$ cat src/rtl/leaf_gpu_ingress_queue_if.sv
// Handshake bundle between a GPU, its ingress queue and the leaf router input port.
//   gpu_wr_*      : GPU -> queue flit offer (data, valid, dest) and queue -> GPU ready
//   out_*         : queue -> router head flit (data, dest, valid) and router -> queue ready
// master: the GPU/router side; slave: the queue itself.
interface leaf_gpu_ingress_queue_if #(
    parameter int unsigned DWIDTH = 16
) ();
    logic [DWIDTH-1:0] gpu_wr_data;
    logic              gpu_wr_valid;
    logic [5:0]        gpu_wr_dest;
    logic              gpu_wr_ready;
    logic [DWIDTH-1:0] out_data;
    logic [5:0]        out_dest_addr;
    logic              out_valid;
    logic              out_ready;

    modport master (
        output gpu_wr_data, gpu_wr_valid, gpu_wr_dest, out_ready,
        input  gpu_wr_ready, out_data, out_dest_addr, out_valid
    );

    modport slave (
        input  gpu_wr_data, gpu_wr_valid, gpu_wr_dest, out_ready,
        output gpu_wr_ready, out_data, out_dest_addr, out_valid
    );
endinterface

$ cat src/rtl/leaf_gpu_ingress_queue.sv
// GPU-side ingress queue for a leaf router. Buffers {dest, data} flits in a
// circular buffer, presents the head show-ahead to the router, applies
// backpressure to the GPU and drops flits addressed to this leaf.
//   clk, reset   : clock, asynchronous active-low reset
//   bus (slave)  : GPU write handshake and router head handshake
//   arb_enable   : router arbitration enable; masks out_valid when low
//   flush        : synchronous clear of the queue (priority over push/pop)
//   fifo_full/fifo_empty/fifo_count : occupancy status
//   drop_count   : saturating count of self-addressed flits dropped
module leaf_gpu_ingress_queue #(
    parameter int unsigned DWIDTH     = 16,
    parameter int unsigned FIFO_DEPTH = 8,
    parameter logic [3:0]  GROUP_ID   = 4'b1000,
    parameter int unsigned ROUTER_ID  = 3
) (
    input  logic                                 clk,
    input  logic                                 reset,
    leaf_gpu_ingress_queue_if.slave              bus,
    input  logic                                 arb_enable,
    input  logic                                 flush,
    output logic                                 fifo_full,
    output logic                                 fifo_empty,
    output logic [$clog2(FIFO_DEPTH):0]          fifo_count,
    output logic [7:0]                           drop_count
);
    localparam int unsigned AW = $clog2(FIFO_DEPTH);
    localparam int unsigned CW = AW + 1;
    localparam int unsigned EW = DWIDTH + 6;
    localparam logic [5:0]  SELF_ADDR = {GROUP_ID, 2'(ROUTER_ID)};

    logic [EW-1:0] mem_q [FIFO_DEPTH];
    logic [AW-1:0] wr_ptr_q, wr_ptr_d;
    logic [AW-1:0] rd_ptr_q, rd_ptr_d;
    logic [CW-1:0] count_q, count_d;
    logic [7:0]    drop_q, drop_d;

    logic          accept, push, drop, pop;
    logic [EW-1:0] head;

    // Status is derived from the registered count only.
    assign fifo_full  = (count_q == CW'(FIFO_DEPTH));
    assign fifo_empty = (count_q == '0);
    assign fifo_count = count_q;
    assign drop_count = drop_q;

    assign bus.gpu_wr_ready = !fifo_full;

    // Show-ahead head presentation.
    assign head              = mem_q[rd_ptr_q];
    assign bus.out_data      = head[DWIDTH-1:0];
    assign bus.out_dest_addr = head[EW-1:DWIDTH];
    assign bus.out_valid     = !fifo_empty && arb_enable;

    assign accept = bus.gpu_wr_valid && !fifo_full && !flush;
    assign push   = accept && (bus.gpu_wr_dest != SELF_ADDR);
    assign drop   = accept && (bus.gpu_wr_dest == SELF_ADDR);
    assign pop    = bus.out_valid && bus.out_ready && !flush;

    // Next-state for pointers, occupancy and drop counter.
    always_comb begin
        wr_ptr_d = wr_ptr_q;
        rd_ptr_d = rd_ptr_q;
        count_d  = count_q;
        drop_d   = drop_q;
        if (flush) begin
            wr_ptr_d = '0;
            rd_ptr_d = '0;
            count_d  = '0;
        end else begin
            if (push) wr_ptr_d = wr_ptr_q + AW'(1);
            if (pop)  rd_ptr_d = rd_ptr_q + AW'(1);
            if (push && !pop)      count_d = count_q + CW'(1);
            else if (pop && !push) count_d = count_q - CW'(1);
            if (drop && (drop_q != 8'hFF)) drop_d = drop_q + 8'd1;
        end
    end

    always_ff @(posedge clk or negedge reset) begin
        if (!reset) begin
            wr_ptr_q <= '0;
            rd_ptr_q <= '0;
            count_q  <= '0;
            drop_q   <= '0;
        end else begin
            wr_ptr_q <= wr_ptr_d;
            rd_ptr_q <= rd_ptr_d;
            count_q  <= count_d;
            drop_q   <= drop_d;
        end
    end

    // Storage array; contents are don't-care until written, so no reset.
    always_ff @(posedge clk) begin
        if (push) mem_q[wr_ptr_q] <= {bus.gpu_wr_dest, bus.gpu_wr_data};
    end
endmodule

$ cat src/flat_wrapper.sv
// flat-port wrapper written by rule: the top's interface ports become plain ports
module leaf_gpu_ingress_queue_flat 
#(
    parameter int unsigned DWIDTH     = 16,
    parameter int unsigned FIFO_DEPTH = 8,
    parameter logic [3:0]  GROUP_ID   = 4'b1000,
    parameter int unsigned ROUTER_ID  = 3
)
  (clk, reset, arb_enable, flush, fifo_full, fifo_empty, fifo_count, drop_count, bus_gpu_wr_data, bus_gpu_wr_valid, bus_gpu_wr_dest, bus_out_ready, bus_gpu_wr_ready, bus_out_data, bus_out_dest_addr, bus_out_valid);
  leaf_gpu_ingress_queue_if #(.DWIDTH(DWIDTH)) bus_i ();
  input  logic clk;
  input  logic reset;
  input  logic arb_enable;
  input  logic flush;
  output logic fifo_full;
  output logic fifo_empty;
  output logic [$clog2(FIFO_DEPTH):0] fifo_count;
  output logic [7:0] drop_count;
  input wire logic [$bits(bus_i.gpu_wr_data)-1:0] bus_gpu_wr_data;
  input wire logic [$bits(bus_i.gpu_wr_valid)-1:0] bus_gpu_wr_valid;
  input wire logic [$bits(bus_i.gpu_wr_dest)-1:0] bus_gpu_wr_dest;
  input wire logic [$bits(bus_i.out_ready)-1:0] bus_out_ready;
  output wire logic [$bits(bus_i.gpu_wr_ready)-1:0] bus_gpu_wr_ready;
  output wire logic [$bits(bus_i.out_data)-1:0] bus_out_data;
  output wire logic [$bits(bus_i.out_dest_addr)-1:0] bus_out_dest_addr;
  output wire logic [$bits(bus_i.out_valid)-1:0] bus_out_valid;
  assign bus_i.gpu_wr_data = bus_gpu_wr_data;
  assign bus_i.gpu_wr_valid = bus_gpu_wr_valid;
  assign bus_i.gpu_wr_dest = bus_gpu_wr_dest;
  assign bus_i.out_ready = bus_out_ready;
  assign bus_gpu_wr_ready = bus_i.gpu_wr_ready;
  assign bus_out_data = bus_i.out_data;
  assign bus_out_dest_addr = bus_i.out_dest_addr;
  assign bus_out_valid = bus_i.out_valid;
  leaf_gpu_ingress_queue #(.DWIDTH(DWIDTH), .FIFO_DEPTH(FIFO_DEPTH), .GROUP_ID(GROUP_ID), .ROUTER_ID(ROUTER_ID)) u_core (.clk(clk), .reset(reset), .bus(bus_i), .arb_enable(arb_enable), .flush(flush), .fifo_full(fifo_full), .fifo_empty(fifo_empty), .fifo_count(fifo_count), .drop_count(drop_count));
endmodule
$ cat config.mk
export PLATFORM = asap7
export DESIGN_NAME = leaf_gpu_ingress_queue_flat
export DESIGN_NICKNAME = d
export VERILOG_FILES = /design/src/rtl/leaf_gpu_ingress_queue_if.sv /design/src/rtl/leaf_gpu_ingress_queue.sv /design/src/flat_wrapper.sv
export SDC_FILE = /design/constraint.sdc
export NUM_CORES = 1
export LEC_CHECK = 0
export BUFFER_PORTS_ARGS = -buffer_cell BUFx2_ASAP7_75t_R
export CAP_MARGIN = 15
export CORE_UTILIZATION = 40
export CORNER = WC
export DETAILED_ROUTE_END_ITERATION = 7
export PLACE_DENSITY = 0.68
export SYNTH_ARGS = -nofsm -noshare
export SYNTH_HDL_FRONTEND = slang
export SYNTH_SLANG_ARGS = --single-unit
$ cat constraint.sdc
# times in ps, capacitances in fF
create_clock -name clk -period 980 [get_ports clk]
set_clock_uncertainty 20 [all_clocks]
set_input_delay 196 -clock clk [delete_from_list [all_inputs] [get_ports clk]]
set_output_delay 196 -clock clk [all_outputs]
set_load 5 [all_outputs]
==> results of run 1 <==
-- synthesized netlist by cell type, drive strengths merged --
cell type and count:
AND2 6, AND3 8, AND4 3, AND5 3
AO21 97, AO211 1, AO32 1, AO33 1
AOI21 1, AOI211 1, AOI221 1, BUF 82
DFFASRHQN 18, DFFHQN 176, FA 1, INV 114
NAND2 200, NOR2 74, NOR3 1, OA21 153
OA211 67, OAI21 3, OAI22 1, OR3 30
OR4 1, OR5 9, TIEHI 1, XNOR2 9
-- sequential cells by signal, summed over array words and instances (netlist names) --
name               flops
u_core.drop_count      8
u_core.rd_ptr_q        3
u_core.wr_ptr_q        3
u_core.mem_q         176
u_core.fifo_count      4
-- per-layer routing --
metal  GRT usage  up-vias  wire (um)
M2         0.173     4852       1050
M1             -     3538          -
M7             0        -          0
M5        0.0169        0         60
M3         0.141      387       1200
M6             0        0          0
M4        0.0190       52        186
-- cell type report --
cell class,count,area share
Sequential cell,194,0.401
Inverter,114,0.0346
Clock inverter,8,0.00644
Timing Repair Buffer,80,0.0423
Clock buffer,24,0.0327
Tap cell,136,0.0274
Tie cell,18,0.00543
Multi-Input combinational cell,672,0.450
-- final timing paths --
kind	start	end	slack [ps]	cells after the start
setup / recovery	u_core.rd_ptr_q[1]	bus_out_data[1]	177	6
hold / removal	reset	u_core.fifo_count[0]	61	1
setup reg to reg	u_core.fifo_count[0]	u_core.mem_q[0][19]	373	6
hold reg to reg	u_core.drop_count[7]	u_core.drop_count[7]	65	1
max in group asynchronous	reset	u_core.wr_ptr_q[1]	836	1
min in group clk	u_core.drop_count[7]	u_core.drop_count[7]	65	1
-- power by group through the flow --
| stage | Sequential [mW] | Clock [mW] | Combinational [mW] |
|---|---|---|---|
| 5_1_grt | 0.244 | 0.156 | 0.140 |
| 2_1_floorplan | 0.247 | 0 | 0.115 |
| 3_3_place_gp | 0.248 | 0 | 0.133 |
| 6_report | 0.242 | 0.149 | 0.133 |
| 3_5_place_dp | 0.248 | 0 | 0.133 |
| 4_1_cts | 0.243 | 0.151 | 0.134 |
-- per-stage QoR --
step	total power [mW]	instance area, um^2	setup slack (ps)
floorplan	0.362	138	361
detailed placement	0.382	139	248
CTS	0.527	145	181
finish	0.525	145	177
global placement	0.381	139	253
global route	0.541	145	147
-- critical path: cells and delay by family (launching register included) --
family	cells	cell delay [ps]
buffers and inverters	2	122
flip-flops	1	102
AND/OR/NAND/NOR	1	57
AO/OA/AOI/OAI	3	113
-- cell usage in the layout, fill, tap and decap left out, types with 6 or more instances in the layout --
cell,synthesis,final
AO21x1,88,88
AND3x1,7,7
AO21x2,9,9
NOR2x1,74,74
TIEHIx1,1,18
BUFx2,41,68
OR5x1,9,9
BUFx3,18,9
OA211x2,67,67
XNOR2x2,9,9
INVx1,113,112
OR3x1,30,30
OA21x2,153,153
BUFx10,0,21
DFFASRHQNx1,18,18
NAND2x1,200,200
DFFHQNx1,176,176
AND2x2,6,6
-- cells by family after synthesis --
kind of cell	count (synthesis)	share of synthesized area
compound gates	327	0.244
xor+xnor	9	0.0105
fa+ha+maj	1	0.00149
buf+inv	196	0.102
flops	194	0.423
other cells	1	0.000318
simple gates	335	0.218
==> flow_metrics.py, run 1 <==
metrics = {
    "run_status": {
        "status": "complete, no violations",
    },
    "synthesis": {
        "synth_top_area_frac": 0.374,
        "ys_ff_latch": 194,
        "yosysTopAreaCell": "DFFHQNx1",
        "ys_types": 36,
        "yosysSeqAreaShare": 0.423,
        "synth_warnings": 1,
        "synth_top_cells_by_area": "DFFHQNx1, NAND2x1, OA21x2",
        "avgSynthCellArea_um2": 0.129,
        "syn_area_um2": 137,
        "syn_inst": 1063,
    },
    "cts": {
        "clk_latency_ps": 127,
        "numCtsBuffers": 17,
        "cts_max_level": 4,
        "clk_pin_slew_ps": 27,
        "cts_root_buf": "BUFx4",
        "post_cts_resized": 0,
        "cts_num_sinks": 194,
        "cts_buffer_depth": 2,
        "cts_tree": "built",
        "post-cts-setup-buffers": 0,
        "cts_hold_buf": 0,
    },
    "sta": {
        "slew_headroom": 0.151,
        "final-hold-violation-count": 0,
        "finalSetupViolCount": 0,
        "maxSlewViolCount": 0,
        "tns_ps": 0,
        "worstMarginPinSlew_ps": 272,
        "timing.final.crit_period_ps": 803,
        "grt_setup_unrepaired": "no",
        "timing.final.crit_share": 0.820,
        "holdWs_ps": 60.9,
        "fmax_mhz": 1240,
    },
    "die": {
        "pin_count": 66,
        "start_util": 0.405,
        "core_um2": 339,
        "die_w_um": 20.5,
        "num_rows": 68,
        "die_h_um": 20.5,
        "die-area_um2": 421,
    },
    "finish": {
        "fin_cells": 1246,
        "syn2layout_area_growth_pct": 5.48,
        "drive_gt1_frac": 0.326,
        "antenna_cells": 0,
        "utilization": 0.427,
        "ff_latch_area_um2": 58.1,
        "multiInputGateArea_um2": 65.2,
        "fill_cells": 1663,
        "nNetsFinal": 1126,
    },
    "min_path": {
        "hp-class": "input port to async pin",
    },
    "worst_setup_path": {
        "max_stage_delay_ps": 102,
        "worst-setup-path-type": "register to output port",
        "cp-start-kind": "register",
        "required_ps": 764,
        "arrival_ps": 587,
        "cp-end-kind": "output port",
        "cp_max_fo": 86,
        "path_common_cell": "AO21x1",
        "cp_slowest_cell": "DFFASRHQNx1",
        "crit_chain": "BUFx6f -> NOR2x1 -> AO21x1 -> AO21x1 -> OA21x2 -> BUFx2",
    },
    "detailed_routing": {
        "avgViaCountPerCell": 7.09,
        "wl_um": 2500,
        "final_antenna_net_count": 0,
        "drt_drc_violations_left": 0,
        "drt_first_iter_violations": 187,
        "first_pass_iters": 4,
        "via_count": 8829,
        "wire_per_inst_um": 2.00,
    },
    "power_and_ir_drop": {
        "power_density_nw_per_um2": 3620,
        "p_sw_mw": 0.145,
        "leakagePower_nw": 1740,
        "internal-power_mw": 0.378,
        "p_comb_frac": 0.254,
        "p_clk_frac": 0.284,
        "seq_power_share": 0.462,
        "ir_drop_mv": 1.12,
        "switching_share": 0.275,
    },
    "placement": {
        "dp_cells": 1214,
        "place.gp.congestion": 0.541,
        "portBuffers": 65,
        "hpwlAfterDp_um": 1500,
    },
    "global_routing": {
        "grt_max_degree": 87,
        "grt_overflow": 0,
        "grt_use_total": 0.0719,
        "grt_pass1_wl_um": 3960,
        "grt_pass1_vias": 7826,
    },
    "flow_run": {
        "maxCapViolCount": 0,
    },
}
No activity file was read; power rests on OpenSTA's default activity.
==> run 2: changes to the inputs <==
--- a/config.mk
+++ b/config.mk
@@ -10,7 +10,7 @@
 export CORE_UTILIZATION = 40
 export CORNER = WC
 export DETAILED_ROUTE_END_ITERATION = 7
-export PLACE_DENSITY = 0.68
+export PLACE_DENSITY = 0.7
 export SYNTH_ARGS = -nofsm -noshare
 export SYNTH_HDL_FRONTEND = slang
 export SYNTH_SLANG_ARGS = --single-unit
==> constraint.sdc (replaced) <==
# times in ps, capacitances in fF
create_clock -name clk -period 680 [get_ports clk]
set_clock_uncertainty 20 [all_clocks]
set_input_delay 136 -clock clk [delete_from_list [all_inputs] [get_ports clk]]
set_output_delay 136 -clock clk [all_outputs]
set_load 5 [all_outputs]
==> flow_metrics.py, run 2 (synthesized netlist as in run 1, its figures left out) <==
metrics = {
    "sta": {
        "final-hold-violation-count": 0,
        "worstMarginPinSlew_ps": 191,
        "finalSetupViolCount": 1,
        "tns_ps": -3.82,
        "setup_slack_ps": -3.82,
        "maxSlewViolCount": 0,
        "grt_setup_unrepaired": "yes",
        "timing.final.crit_period_ps": 684,
        "slew_headroom": 0.404,
        "holdWs_ps": 24.8,
        "fmax_mhz": 1460,
        "timing.final.crit_share": 1.01,
    },
    "placement": {
        "place_ws_ps": 74.8,
        "place.gp.congestion": 0.542,
        "hpwlAfterDp_um": 1550,
        "portBuffers": 65,
        "dp_cells": 1224,
    },
    "finish": {
        "largest_register_ffs": 176,
        "nNetsFinal": 1141,
        "fin_cells": 1261,
        "final_cell_mix": "NAND2x1, DFFHQNx1, OA21x2",
        "layout_commonest_cell": "NAND2x1",
        "fill_cells": 1629,
        "drive_gt1_frac": 0.336,
        "syn2layout_area_growth_pct": 7.91,
        "antenna_cells": 0,
        "top_register": "u_core.mem_q",
    },
    "cts": {
        "cts_num_sinks": 194,
        "numCtsBuffers": 17,
        "clk_pin_slew_ps": 28,
        "cts_buffer_depth": 2,
        "cts_max_level": 4,
        "cts_root_buf": "BUFx4",
        "clk_latency_ps": 127,
        "cts_tree": "built",
    },
    "worst_setup_path": {
        "cp_max_fo": 64,
        "required_ps": 524,
        "arrival_ps": 528,
        "cp-end-kind": "output port",
        "cp-start-kind": "register",
        "worst-setup-path-type": "register to output port",
        "r2r_slack_ps": 110,
    },
    "flow_run": {
        "maxCapViolCount": 0,
    },
    "die": {
        "num_rows": 68,
        "die_h_um": 20.5,
        "core_um2": 339,
        "die_w_um": 20.5,
        "start_util": 0.405,
        "pin_count": 66,
        "die-area_um2": 421,
    },
    "global_routing": {
        "use_m3": 0.140,
        "grt_use_total": 0.0723,
        "use_m2": 0.175,
        "grt_max_degree": 65,
        "grt_pass1_vias": 7924,
        "grt_overflow": 0,
        "grt.busiest_layer": "M2",
        "grt_pass1_wl_um": 4000,
        "grtUsagem4": 0.0208,
    },
    "power_and_ir_drop": {
        "p_clk_frac": 0.283,
        "seq_power_share": 0.453,
        "leakagePower_nw": 1850,
        "internal-power_mw": 0.561,
        "ir_drop_mv": 1.69,
        "power_mw": 0.771,
        "p_comb_frac": 0.263,
        "p_sw_mw": 0.208,
        "switching_share": 0.270,
        "power_density_nw_per_um2": 5200,
    },
    "detailed_routing": {
        "final_antenna_net_count": 0,
        "drt_first_iter_violations": 208,
        "drt_drc_violations_left": 0,
        "avgViaCountPerCell": 7.15,
        "wire_per_inst_um": 2.03,
        "wl_um": 2560,
        "via_count": 9021,
        "first_pass_iters": 4,
    },
    "run_status": {
        "status": "finished with violations",
        "violations": "negative setup slack",
    },
    "min_path": {
        "hp-class": "input port to async pin",
    },
}
run 2: cell count changes in the layout (fill, tap and decap cells not counted), moves of 2 or more:
| cell | previous run | this run |
|---|---|---|
| BUFx6f | 1 | 17 |
| BUFx12f | 0 | 4 |
| BUFx2 | 68 | 54 |
| BUFx3 | 9 | 17 |
| BUFx24 | 0 | 2 |
| BUFx10 | 21 | 17 |
| INVx4 | 4 | 0 |
| INVx3 | 2 | 4 |
| BUFx8 | 2 | 0 |
| BUFx4f | 0 | 7 |
run 2: cell type report:
| class | instances | area [um^2] | area share |
|---|---|---|---|
| inverters | 114 | 5.02 | 0.0338 |
| well taps | 136 | 3.97 | 0.0268 |
| repair buffers | 95 | 9.54 | 0.0643 |
| multi-input cells | 672 | 65.2 | 0.440 |
| flip-flops and latches | 194 | 58.1 | 0.392 |
| tie cells | 18 | 0.787 | 0.00531 |
| clock buffers | 27 | 5.15 | 0.0347 |
| clock inverters | 5 | 0.394 | 0.00266 |
run 2: final timing paths:
kind,from,endpoint,cells after the start
setup reg to reg,u_core.fifo_count[0],u_core.fifo_count[2],7
setup / recovery,u_core.rd_ptr_q[1],bus_out_data[8],6
hold / removal,reset,u_core.drop_count[2],2
hold reg to reg,u_core.drop_count[7],u_core.drop_count[7],1
min in group clk,bus_gpu_wr_dest[3],u_core.mem_q[0][19],2
max in group asynchronous,reset,u_core.drop_count[6],2
run 2: through the flow:
stage / util / instance area (um^2)
floorplan: - / 138
global placement: 0.414 / 140
detailed placement: 0.414 / 140
CTS: 0.432 / 146
global route: 0.437 / 148
finish: 0.437 / 148
run 2: repair_timing:
action,4_1_cts,5_1_grt
hold endpoints to repair,0,13
hold buffers,0,1
endpoints found under the setup margin,22,22
setup buffers,2,0
cloned,0,2
pin swaps,0,0
gates resized for setup,11,58
run 2: layer usage:
layer / routed length, um / vias to the layer above
M1: - / 3568
M2: 1090 / 5014
M3: 1210 / 393
M4: 210 / 46
M5: 51 / 0
M6: 0 / 0
M7: 0 / -
run 2: power by group through the flow:
stage                     clock [mW]  combinational [mW]  sequential (mW)
after global placement             0               0.190            0.357
after CTS                      0.221               0.193            0.349
after floorplan                    0               0.165            0.355
after detailed placement           0               0.191            0.358
final                          0.218               0.203            0.349
after global routing           0.229               0.213            0.352
run 2: worst max-delay path, cell delays in order (launching register included):
cell         delay, ps
DFFASRHQNx1        106
BUFx12              66
NAND2x1             24
OA211x2             57
OR3x1               48
OA21x2              29
BUFx3               37
==> run 3: changes to the inputs <==
--- a/config.mk
+++ b/config.mk
@@ -10,7 +10,8 @@
 export CORE_UTILIZATION = 40
 export CORNER = WC
 export DETAILED_ROUTE_END_ITERATION = 7
-export PLACE_DENSITY = 0.7
+export PLACE_DENSITY = 0.59
+export RECOVER_POWER = 50
 export SYNTH_ARGS = -nofsm -noshare
 export SYNTH_HDL_FRONTEND = slang
 export SYNTH_SLANG_ARGS = --single-unit
==> flow_metrics.py, run 3 (synthesized netlist as in run 1, its figures left out) <==
metrics = {
    "sta": {
        "maxSlewViolCount": 270,
        "timing.final.crit_share": 0.995,
        "worstMarginPinSlew_ps": 350,
        "fmax_mhz": 1480,
        "grt_setup_unrepaired": "yes",
        "setup_slack_ps": 3.19,
        "finalSetupViolCount": 0,
        "slew_headroom": -0.0953,
        "final-hold-violation-count": 0,
        "timing.final.crit_period_ps": 677,
    },
    "power_and_ir_drop": {
        "ir_drop_mv": 1.99,
        "power_density_nw_per_um2": 5190,
        "seq_power_share": 0.450,
        "internal-power_mw": 0.566,
        "p_sw_mw": 0.208,
        "p_clk_frac": 0.284,
        "p_comb_frac": 0.266,
        "switching_share": 0.268,
        "leakagePower_nw": 1880,
    },
    "finish": {
        "nNetsFinal": 1148,
        "syn2layout_area_growth_pct": 8.83,
        "layout_commonest_cell": "NAND2x1",
        "antenna_cells": 0,
        "top_register": "u_core.mem_q",
        "drive_gt1_frac": 0.339,
        "final_cell_mix": "NAND2x1, DFFHQNx1, OA21x2",
        "utilization": 0.441,
        "fill_cells": 1705,
        "largest_register_ffs": 176,
        "final_area_um2": 149,
    },
    "detailed_routing": {
        "drt_first_iter_violations": 177,
        "first_pass_iters": 3,
        "drt_drc_violations_left": 0,
        "final_antenna_net_count": 0,
        "wire_per_inst_um": 2.10,
        "wl_um": 2660,
        "via_count": 8972,
        "avgViaCountPerCell": 7.08,
    },
    "worst_setup_path": {
        "r2r_slack_ps": 60,
        "cp-start-kind": "register",
        "worst-setup-path-type": "register to output port",
        "startpoint": "u_core.rd_ptr_q[1]",
        "required_ps": 524,
        "r2r-end": "u_core.mem_q[0][7]",
        "cp-endpoint": "bus_out_data[5]",
        "timing.rr.start": "u_core.fifo_count[2]",
        "cp_max_fo": 10,
        "rr_worst_depth": 7,
        "cp-end-kind": "output port",
        "arrival_ps": 521,
    },
    "global_routing": {
        "use_m2": 0.186,
        "grt_max_degree": 49,
        "grt_use_total": 0.0754,
        "grt.busiest_layer": "M2",
        "use_m3": 0.145,
        "grtUsagem4": 0.0191,
        "grt_pass1_vias": 7789,
        "grt_pass1_wl_um": 4090,
        "grt_overflow": 0,
    },
    "cts": {
        "cts_num_sinks": 194,
        "cts_tree": "built",
        "clk_pin_slew_ps": 27,
        "cts_max_level": 4,
        "clk_latency_ps": 127,
        "numCtsBuffers": 17,
        "cts_buffer_depth": 2,
        "cts_root_buf": "BUFx4",
    },
    "placement": {
        "portBuffers": 65,
        "dpl_cell_area_um2": 141,
        "hpwlAfterDp_um": 1550,
        "place.gp.congestion": 0.530,
        "place_ws_ps": 76.4,
    },
    "die": {
        "die_h_um": 20.5,
        "num_rows": 68,
        "die-area_um2": 421,
        "core_um2": 339,
        "start_util": 0.405,
        "pin_count": 66,
        "die_w_um": 20.5,
    },
    "run_status": {
        "violations": "max-slew violations",
        "status": "finished with violations",
    },
    "min_path": {
        "hp-class": "input port to async pin",
    },
    "flow_run": {
        "maxCapViolCount": 0,
    },
}
run 3: layer usage:
metal  wire (um)  share of wire  vias up
M7             0              0        -
M4           163          0.061       44
M2          1200           0.45     5025
M5            53          0.020        0
M3          1250           0.47      321
M6             0              0        0
M1             -              -     3582
run 3: power groups by stage:
stage / clock network (mW) / logic, mW / registers (mW)
after floorplan: 0 / 0.165 / 0.355
after global placement: 0 / 0.192 / 0.358
after detailed placement: 0 / 0.192 / 0.357
after CTS: 0.224 / 0.197 / 0.349
after global routing: 0.232 / 0.217 / 0.351
final: 0.220 / 0.207 / 0.349
run 3: area by class of cell:
cell class	count	area, um^2	area share
tie	18	0.787	0.00527
multi-input combinational	672	65.3	0.437
sequential	194	58.1	0.389
clock buffer	28	5.29	0.0354
tap	136	3.97	0.0265
clock inverter	4	0.350	0.00234
inverter	114	5.02	0.0336
timing repair buffer	102	10.7	0.0713
run 3: critical path: stages (launching register included):
cell         delay, ps
DFFASRHQNx1        112
BUFx6f              51
BUFx6f              39
NAND2x1             13
OA211x2             52
OR3x1               49
OA21x2              30
BUFx2               44
run 3: worst min path at each step:
stage                                       to                  from  depth (start not counted)  slack [ps]
after floorplan           u_core.drop_count[7]  u_core.drop_count[7]                          1          62
after global routing        u_core.rd_ptr_q[1]                 reset                          2          19
after detailed placement  u_core.drop_count[7]  u_core.drop_count[7]                          1          67
after CTS                 u_core.fifo_count[2]                 reset                          1         0.1
after global placement    u_core.drop_count[7]  u_core.drop_count[7]                          1          67
final                     u_core.fifo_count[2]                 reset                          2          25
run 3: what timing repair did:
action	CTS	global route
hold endpoints to repair	0	18
setup buffers	5	0
pin swaps	0	2
hold buffers	0	1
gates cloned	2	2
resized for setup	41	48
setup endpoints to repair	22	22
run 3: metrics by stage:
step                total power [mW]  std cells  hold WS [ps]  setup TNS (ps)
floorplan                      0.521       1080          61.7               0
global placement               0.549       1226          67.4               0
detailed placement             0.550       1226          66.9               0
CTS                            0.770       1265         0.130           -2.95
global route                   0.800       1268          18.9            -242
finish                         0.776       1268          25.2               0
